File: config.mk
export PLATFORM = asap7
export DESIGN_NAME = mant_mul_seq
export DESIGN_NICKNAME = d
export VERILOG_FILES = /design/src/rtl/mant_mul_seq_pkg.sv /design/src/rtl/mant_mul_seq_v16x16.sv /design/src/rtl/mant_mul_seq.sv
export SDC_FILE = /design/constraint.sdc
export NUM_CORES = 2
export LEC_CHECK = 0
export BUFFER_PORTS_ARGS = -buffer_cell BUFx4_ASAP7_75t_R
export CAP_MARGIN = 5
export CELL_PAD_IN_SITES_DETAIL_PLACEMENT = 1
export CELL_PAD_IN_SITES_GLOBAL_PLACEMENT = 1
export CORE_MARGIN = 2
export CORE_UTILIZATION = 40
export CORNER = TC
export CTS_CLUSTER_DIAMETER = 30
export DETAILED_ROUTE_END_ITERATION = 10
export PLACE_DENSITY_LB_ADDON = 0.1
export SLEW_MARGIN = 20
export SYNTH_ARGS = -nofsm -noshare
export SYNTH_HDL_FRONTEND = slang
export SYNTH_SLANG_ARGS = --single-unit
export TNS_END_PERCENT = 10
File: constraint.sdc
# times in ps, capacitances in fF
create_clock -name clk -period 2100 [get_ports clk]
set_input_delay 210 -clock clk [delete_from_list [all_inputs] [get_ports clk]]
set_output_delay 210 -clock clk [all_outputs]
set_load 1 [all_outputs]
File: src/rtl/mant_mul_seq_pkg.sv
// Shared fp-multiplier definitions: limb width, sequencer state encoding and
// the limb-index counter width helper.
package mant_mul_seq_pkg;

  localparam int LIMB_W = 16;

  typedef enum logic [1:0] {
    IDLE  = 2'd0,
    MUL   = 2'd1,
    DRAIN = 2'd2,
    DONE  = 2'd3
  } state_e;

  function automatic int clog2(input int n);
    int r;
    r = 0;
    while ((1 << r) < n) r++;
    return r;
  endfunction

endpackage

File: src/rtl/mant_mul_seq_v16x16.sv
// Plain 16x16 unsigned multiplier shared by every limb pair of the sequencer.
module v16x16 (
  input  logic [15:0] a,
  input  logic [15:0] b,
  output logic [31:0] p
);

  assign p = a * b;

endmodule

File: src/rtl/mant_mul_seq.sv
// Multi-cycle mantissa multiplier: walks all limb pairs through one v16x16 and
// accumulates shifted partial products. Define MUL_PIPE_EN to register the
// multiplier output ahead of the accumulator (adds a DRAIN state).
module mant_mul_seq
  import mant_mul_seq_pkg::*;
#(
  parameter int NLIMB = 4
) (
  input  logic                      clk,
  input  logic                      rst,
  input  logic                      in_valid,
  output logic                      in_ready,
  input  logic [LIMB_W*NLIMB-1:0]   a,
  input  logic [LIMB_W*NLIMB-1:0]   b,
  output logic                      out_valid,
  input  logic                      out_ready,
  output logic [2*LIMB_W*NLIMB-1:0] p,
  output logic                      busy
);

  localparam int W  = LIMB_W * NLIMB;
  localparam int CW = clog2(NLIMB);
  localparam logic [CW-1:0] LAST = CW'(NLIMB - 1);

  state_e          state_q, state_d;
  logic [W-1:0]    a_q, a_d, b_q, b_d;
  logic [2*W-1:0]  acc_q, acc_d;
  logic [CW-1:0]   i_q, i_d, j_q, j_d;

  logic [15:0]     limb_a, limb_b;
  logic [31:0]     prod;
  logic [CW:0]     ij;
  logic [2*W-1:0]  pp_sh;

  assign limb_a = a_q[LIMB_W*int'(i_q) +: LIMB_W];
  assign limb_b = b_q[LIMB_W*int'(j_q) +: LIMB_W];
  assign ij     = {1'b0, i_q} + {1'b0, j_q};

  v16x16 u_mul (
    .a (limb_a),
    .b (limb_b),
    .p (prod)
  );

`ifdef MUL_PIPE_EN
  logic [31:0]    prod_q, prod_d;
  logic [CW:0]    ij_q, ij_d;
  logic           pv_q, pv_d;

  // Shift is applied after the pipeline register; {ij, 4'b0} is ij * LIMB_W.
  assign pp_sh = {{(2*W-32){1'b0}}, prod_q} << {ij_q, 4'b0000};
`else
  assign pp_sh = {{(2*W-32){1'b0}}, prod} << {ij, 4'b0000};
`endif

  assign in_ready  = (state_q == IDLE);
  assign busy      = (state_q != IDLE);
  assign out_valid = (state_q == DONE);
  assign p         = acc_q;

  always_comb begin
    state_d = state_q;
    a_d     = a_q;
    b_d     = b_q;
    acc_d   = acc_q;
    i_d     = i_q;
    j_d     = j_q;
`ifdef MUL_PIPE_EN
    prod_d  = prod_q;
    ij_d    = ij_q;
    pv_d    = pv_q;
`endif
    case (state_q)
      IDLE: begin
        if (in_valid) begin
          a_d     = a;
          b_d     = b;
          acc_d   = '0;
          i_d     = '0;
          j_d     = '0;
`ifdef MUL_PIPE_EN
          pv_d    = 1'b0;
`endif
          state_d = MUL;
        end
      end
      MUL: begin
`ifdef MUL_PIPE_EN
        if (pv_q) acc_d = acc_q + pp_sh;
        prod_d = prod;
        ij_d   = ij;
        pv_d   = 1'b1;
`else
        acc_d = acc_q + pp_sh;
`endif
        // j is the inner counter; i advances when j wraps.
        if (j_q == LAST) begin
          j_d = '0;
          if (i_q == LAST) begin
            i_d = '0;
`ifdef MUL_PIPE_EN
            state_d = DRAIN;
`else
            state_d = DONE;
`endif
          end else begin
            i_d = i_q + 1'b1;
          end
        end else begin
          j_d = j_q + 1'b1;
        end
      end
      DRAIN: begin
`ifdef MUL_PIPE_EN
        acc_d = acc_q + pp_sh;
        pv_d  = 1'b0;
`endif
        state_d = DONE;
      end
      DONE: begin
        if (out_ready) state_d = IDLE;
      end
      default: state_d = IDLE;
    endcase
  end

  always_ff @(posedge clk) begin
    if (rst) begin
      state_q <= IDLE;
      a_q     <= '0;
      b_q     <= '0;
      acc_q   <= '0;
      i_q     <= '0;
      j_q     <= '0;
`ifdef MUL_PIPE_EN
      prod_q  <= '0;
      ij_q    <= '0;
      pv_q    <= 1'b0;
`endif
    end else begin
      state_q <= state_d;
      a_q     <= a_d;
      b_q     <= b_d;
      acc_q   <= acc_d;
      i_q     <= i_d;
      j_q     <= j_d;
`ifdef MUL_PIPE_EN
      prod_q  <= prod_d;
      ij_q    <= ij_d;
      pv_q    <= pv_d;
`endif
    end
  end

endmodule

---- Yosys cells after proc, flatten, opt, wreduce, memory -nomap -nowiden ----
Cells that the tools add are included.
word-level totals
  register bits after elaboration ......... 262
  output and inout bits ................... 131
operators by class
  $add $sub $neg .......................... 4
  multipliers ............................. 1
  equality and inequality tests ........... 9
  shifts and indexed selects .............. 3
  muxes and demuxes ....................... 13
  reductions and logical operators ........ 7
operators by type and width
  kind                                                                    count
  128-bit case mux with 2 select lines                                    1
  128-bit adder                                                           1
  128-bit two-way mux                                                     1
  64-bit by 7-bit indexed part select with 16-bit output                  2
  32-bit by 7-bit left shift with 128-bit output                          1
  16-bit by 16-bit multiplier with 32-bit output                          1
  2-bit two-way mux                                                       8
  2-bit equality test (second input constant)                             4
  2-bit case mux with 2 select lines                                      2
  2-bit case mux with 4 select lines                                      1
  2-bit != test (second input constant)                                   3
  2-bit by 1-bit adder with 2-bit output (second input constant)          2
  2-bit AND reduction                                                     2
  4-bit AND reduction                                                     1
  2-bit nonzero test                                                      2
  2-bit by 2-bit adder with 3-bit output                                  1
  3-bit AND reduction                                                     1
  2-bit by 1-bit equality test with 1-bit output (second input constant)  1
  2-bit logical NOT                                                       1
  2-bit by 1-bit != test with 1-bit output (second input constant)        1

---- Depth between registers and ports, before layout ----
  depth after elaboration ................. 5
  mapped depth ............................ 47

---- Cells and area by module ----
From an unflattened synthesis, not the netlist that was laid out.
unflattened totals
  cell total of the unflattened synthesis .. 5267
  area, all modules ....................... 581.523 um^2
modules (own cells, without submodules)
  module        times used  cells an instance  area each (um^2)  sequential area each (um^2)
  mant_mul_seq  1           4081               455.990           76.399
  v16x16        1           1186               125.534           0.000

---- Worst setup path before layout ----
Ideal clock, no wire load.
  kind .................................... register to register
  start ................................... reg j_q[0]
  end ..................................... reg acc_q[109] (netlist: p[109])
  library setup time ...................... 20.6 ps
  arrival ................................. 1489.5 ps
  required time ........................... 2079.4 ps
  slack ................................... 589.8 ps
  stages on the path, launching flop included .. 44
  clock period less this slack ............ 1510.2 ps
  cells stage by stage .................... DFFHQNx1 BUFx3 BUFx3 BUFx2 BUFx2 BUFx2 BUFx2 OA211x2 AO21x1 BUFx2 BUFx2 NAND2x1 FAx1 FAx1 INVx1 FAx1 INVx1 FAx1 [... 8 more ...] AOI211x1 NOR3x1 OR4x1 AO33x2 AO32x1 AND2x2 AO221x1 NOR2x1 OA21x2 OA211x2 OA21x2 OA31x2 OA21x2 OAI21x1 AO21x1 OR4x1 OA211x2 NOR2x1
on the way
  longest elaborated chain between the ends .. 5
ends and longest elaborated chain
  item                                                    RTL line                  RTL
  from (decl)                                             mant_mul_seq.sv:28        logic [CW-1:0] i_q, i_d, j_q, j_d;
  from (signal assigned)                                  mant_mul_seq.sv:146       j_q <= j_d;
  64-bit by 7-bit indexed part select with 16-bit output  mant_mul_seq.sv:36        assign limb_b = b_q[LIMB_W*int'(j_q) +: LIMB_W];
  16-bit by 16-bit multiplier with 32-bit output          mant_mul_seq_v16x16.sv:8  assign p = a * b;
  32-bit by 7-bit left shift with 128-bit output (*)      mant_mul_seq.sv:53        assign pp_sh = {{(2*W-32){1'b0}}, prod} << {ij, 4'b0000};
  128-bit adder (*)                                       mant_mul_seq.sv:94        acc_d = acc_q + pp_sh;
  128-bit case mux with 2 select lines (*)                mant_mul_seq.sv:73        case (state_q)
  to (signal assigned)                                    mant_mul_seq.sv:132       acc_q <= '0;
  to (signal assigned)                                    mant_mul_seq.sv:144       acc_q <= acc_d;
  to (decl)                                               mant_mul_seq.sv:27        logic [2*W-1:0] acc_q, acc_d;
Every way passes the cells marked *; elsewhere a longest branch is shown, timed or not.
A chain may end at the register's enable or synchronous reset.

---- Final worst setup path ----
  start ................................... reg j_q[1]
  end ..................................... reg acc_q[101] (netlist: p[101])
The elaborated chain is that of the path after synthesis.

==> flow_summary.toml <==
[outcome]
status = "completed"

[clock_tree]
number_of_clock_buffers_inserted_by_tritoncts = 20
cts.sink_count = 262
cts_post_setup_buffers_inserted = 0
cts-resized-gates = 0
cts_hold_repair.buffers = 0
cts.clk_slew.worst_paths_ps = 16
ctsRootBufferMaster = "BUFx8_ASAP7_75t_R"
htreeDepth = 1
clk_latency_ps = 99
tritoncts = "built"
max-clock-path-buffers = 3

[yosys]
synth-warning-count = 1
synthesis.nets = 4816
yosys-top-cells-count = "579 x INVx1_ASAP7_75t_R, 416 x NAND2x1_ASAP7_75t_R, 400 x AND2x2_ASAP7_75t_R"
ys.flop_type = "DFFHQNx1_ASAP7_75t_R"
synth_top_area_cell = "DFFHQNx1_ASAP7_75t_R"
synth.avg_cell_area_um2 = 0.113
post_synthesis_instance_total = 4492
ys_ff_latch = 262
yosysTopAreaCellShare_pct = 15.0
synth_seq_area_share_pct = 15.0
cell_with_the_most_instances_after_synthesis = "INVx1_ASAP7_75t_R"
synthesis.area_um2 = 509
synthTopCellsByArea = "DFFHQNx1_ASAP7_75t_R 15%, XNOR2x2_ASAP7_75t_R 7.8%, FAx1_ASAP7_75t_R 7.7%, NAND2x1_ASAP7_75t_R 7.2%, AND2x2_ASAP7_75t_R 6.9%"
ys_types = 55
synth-async-reset-ratio_pct = 0

[worst_setup_path]
critPathSlowestCell = "FAx1_ASAP7_75t_R"
required_time_reported_for_the_critical_path_endpoint_ps = 2179
critPathCaptureType = "flip-flop"
cp-start-kind = "flip-flop"
critPathArrivalTime_ps = 1853
crit_path_max_fanout = 25
ff2ff_path_depth = 33
library_cell_appearing_most_often_on_the_critical_path = "OA21x2_ASAP7_75t_R"
critPathKind = "reg2reg"
crit_path_max_incr_delay_ps = 154

[routing]
route.detailed.wl_per_inst_um = 3.49
route.m4.wl_mm = 1.42
routedLengthm2_mm = 6.56
dr_total_vias = 41100
routed-wl-m3_mm = 8.57
drc = 0
firstDrtPassIters = 4
viasPerCell = 8.37
drt_iter0_markers = 926
route.antenna.remaining_nets = 0
drt_wl_total_mm = 17.1

[die]
floorplan.die_area_um2 = 1570
num_rows = 131
die_y_um = 39.7
core-area_um2 = 1260
floorplan.initialDensity_pct = 40.4
floorplan.io_pins = 263
die-width_um = 39.7

[timing]
highest_attainable_clock_frequency_ghz = 0.563
min_period_ps = 1775
layout_worst_path_cycle_share_pct = 84.5
max_slew_margin_pct = 23.6
finClkSkew_ps = 14.0
worst_pin_slew_ps = 244
setup_viol = 0
slew_viol_final = 0
timing.final.hold_violations = 0
setup_total_negative_slack_ps = 0
rsz0062_at_grt = "false"

[pwr]
power.ir.vdd_worst_v = 0.000749
power_density_nw_per_um2 = 1460
design_power_total_uw = 790
power.static_leakage_nw = 550

[hold_path]
min_delay_path_depth = 1
hp-class = "reg2reg"

[final_layout]
final_nets = 4892
final_cell_area_excluding_filler_cells_um2 = 540
area_growth_pct = 6.07
layout.filler_cells = 8508
fraction_of_layout_instances_using_a_drive_strength_above_1_pct = 42.3
antennaDiodeCount = 0

[global_route]
grt_pass1_vias = 37300
grtUsageTotal_pct = 12.6
grt_first_pass_wirelength_mm = 24.3
largest_net_degree_at_the_start_of_global_routing = 209
globalRoute.totalOverflow = 0

[placement]
portBuffers = 262
globalplace.congestion = 0.612
hpwlAfterDp_mm = 13.5
postPlaceCellArea_um2 = 530

[job]
cap_viol_max_count = 0
[final cells by class]
| class | count | area [um^2] | area share [%] |
|---|---|---|---|
| Clock buffer | 28 | 7.76 | 1.44 |
| Clock inverter | 6 | 1.09 | 0.203 |
| Timing Repair Buffer | 295 | 30.7 | 5.70 |
| Multi-Input combinational cell | 3405 | 388 | 72.0 |
| Sequential cell | 262 | 76.4 | 14.2 |
| Tap cell | 328 | 9.56 | 1.77 |
| Inverter | 584 | 25.7 | 4.76 |
[stage by stage]
stage	hold WS [ps]	util (%)	std cells	setup slack (ps)
3_3_place_gp	56.7	42.1	4870	358
3_5_place_dp	57.3	42.1	4872	339
2_1_floorplan	55.0	-	4492	590
5_1_grt	62.0	42.9	4908	257
6_report	57.2	42.9	4908	325
4_1_cts	57.6	42.8	4906	342
[power by group]
part | internal, mW | total (mW) | switching (mW)
Clock | 0.0798 | 0.146 | 0.0662
Combinational | 0.189 | 0.470 | 0.280
Sequential | 0.163 | 0.174 | 0.0109
[layout by cell type, fill, tap and decap left out, drive strengths merged, types with 103 or more instances in the layout]
cell type,n
AO21,247
DFFHQN,262
OA211,195
OA21,247
FA,192
OAI21,103
AND3,149
NOR2,205
INV,588
OR3,122
NAND2,418
MAJ,123
AND2,401
BUF,323
XNOR2,254
OR2,207
[layer usage]
metal	vias up	global-route usage (%)	share of wire (%)
M2	24000	28.4	38
M6	0	0	0
M3	2021	26.9	50
M5	0	2.53	3.3
M7	-	0	0
M1	14700	-	-
M4	296	3.02	8.3
[flip-flops by register name (all words and copies together) (netlist names)]
signal   count
i_q          2
j_q          2
p          128
a_q         64
b_q         64
state_q      2
[worst max-delay path, delay by kind of cell, from the launching register on]
| family | cells | cell delay [ps] |
|---|---|---|
| flip-flops | 1 | 143 |
| XOR/XNOR | 2 | 85 |
| AND/OR/NAND/NOR | 9 | 355 |
| buffers and inverters | 4 | 205 |
| adder cells (fa/ha/maj) | 4 | 359 |
| AO/OA/AOI/OAI | 14 | 577 |
[cell families after synthesis]
kind of cell             after synthesis  share of synthesized area [%]
AO/OA/AOI/OAI                       1145                           26.3
XOR/XNOR                             340                           10.7
adder cells (fa/ha/maj)              315                           10.9
buffers and inverters                825                           8.65
flip-flops                           262                           15.0
AND/OR/NAND/NOR                     1605                           28.4
[path summary, 6_finish.rpt]
path	startpoint	slack (ps)	endpoint
worst max-delay path	j_q[1]	325	p[101]
worst max register to register	j_q[1]	325	p[101]
worst min-delay path	p[127]	57	p[127]
worst min register to register	p[127]	57	p[127]
No activity file was read; power rests on OpenSTA's default activity.
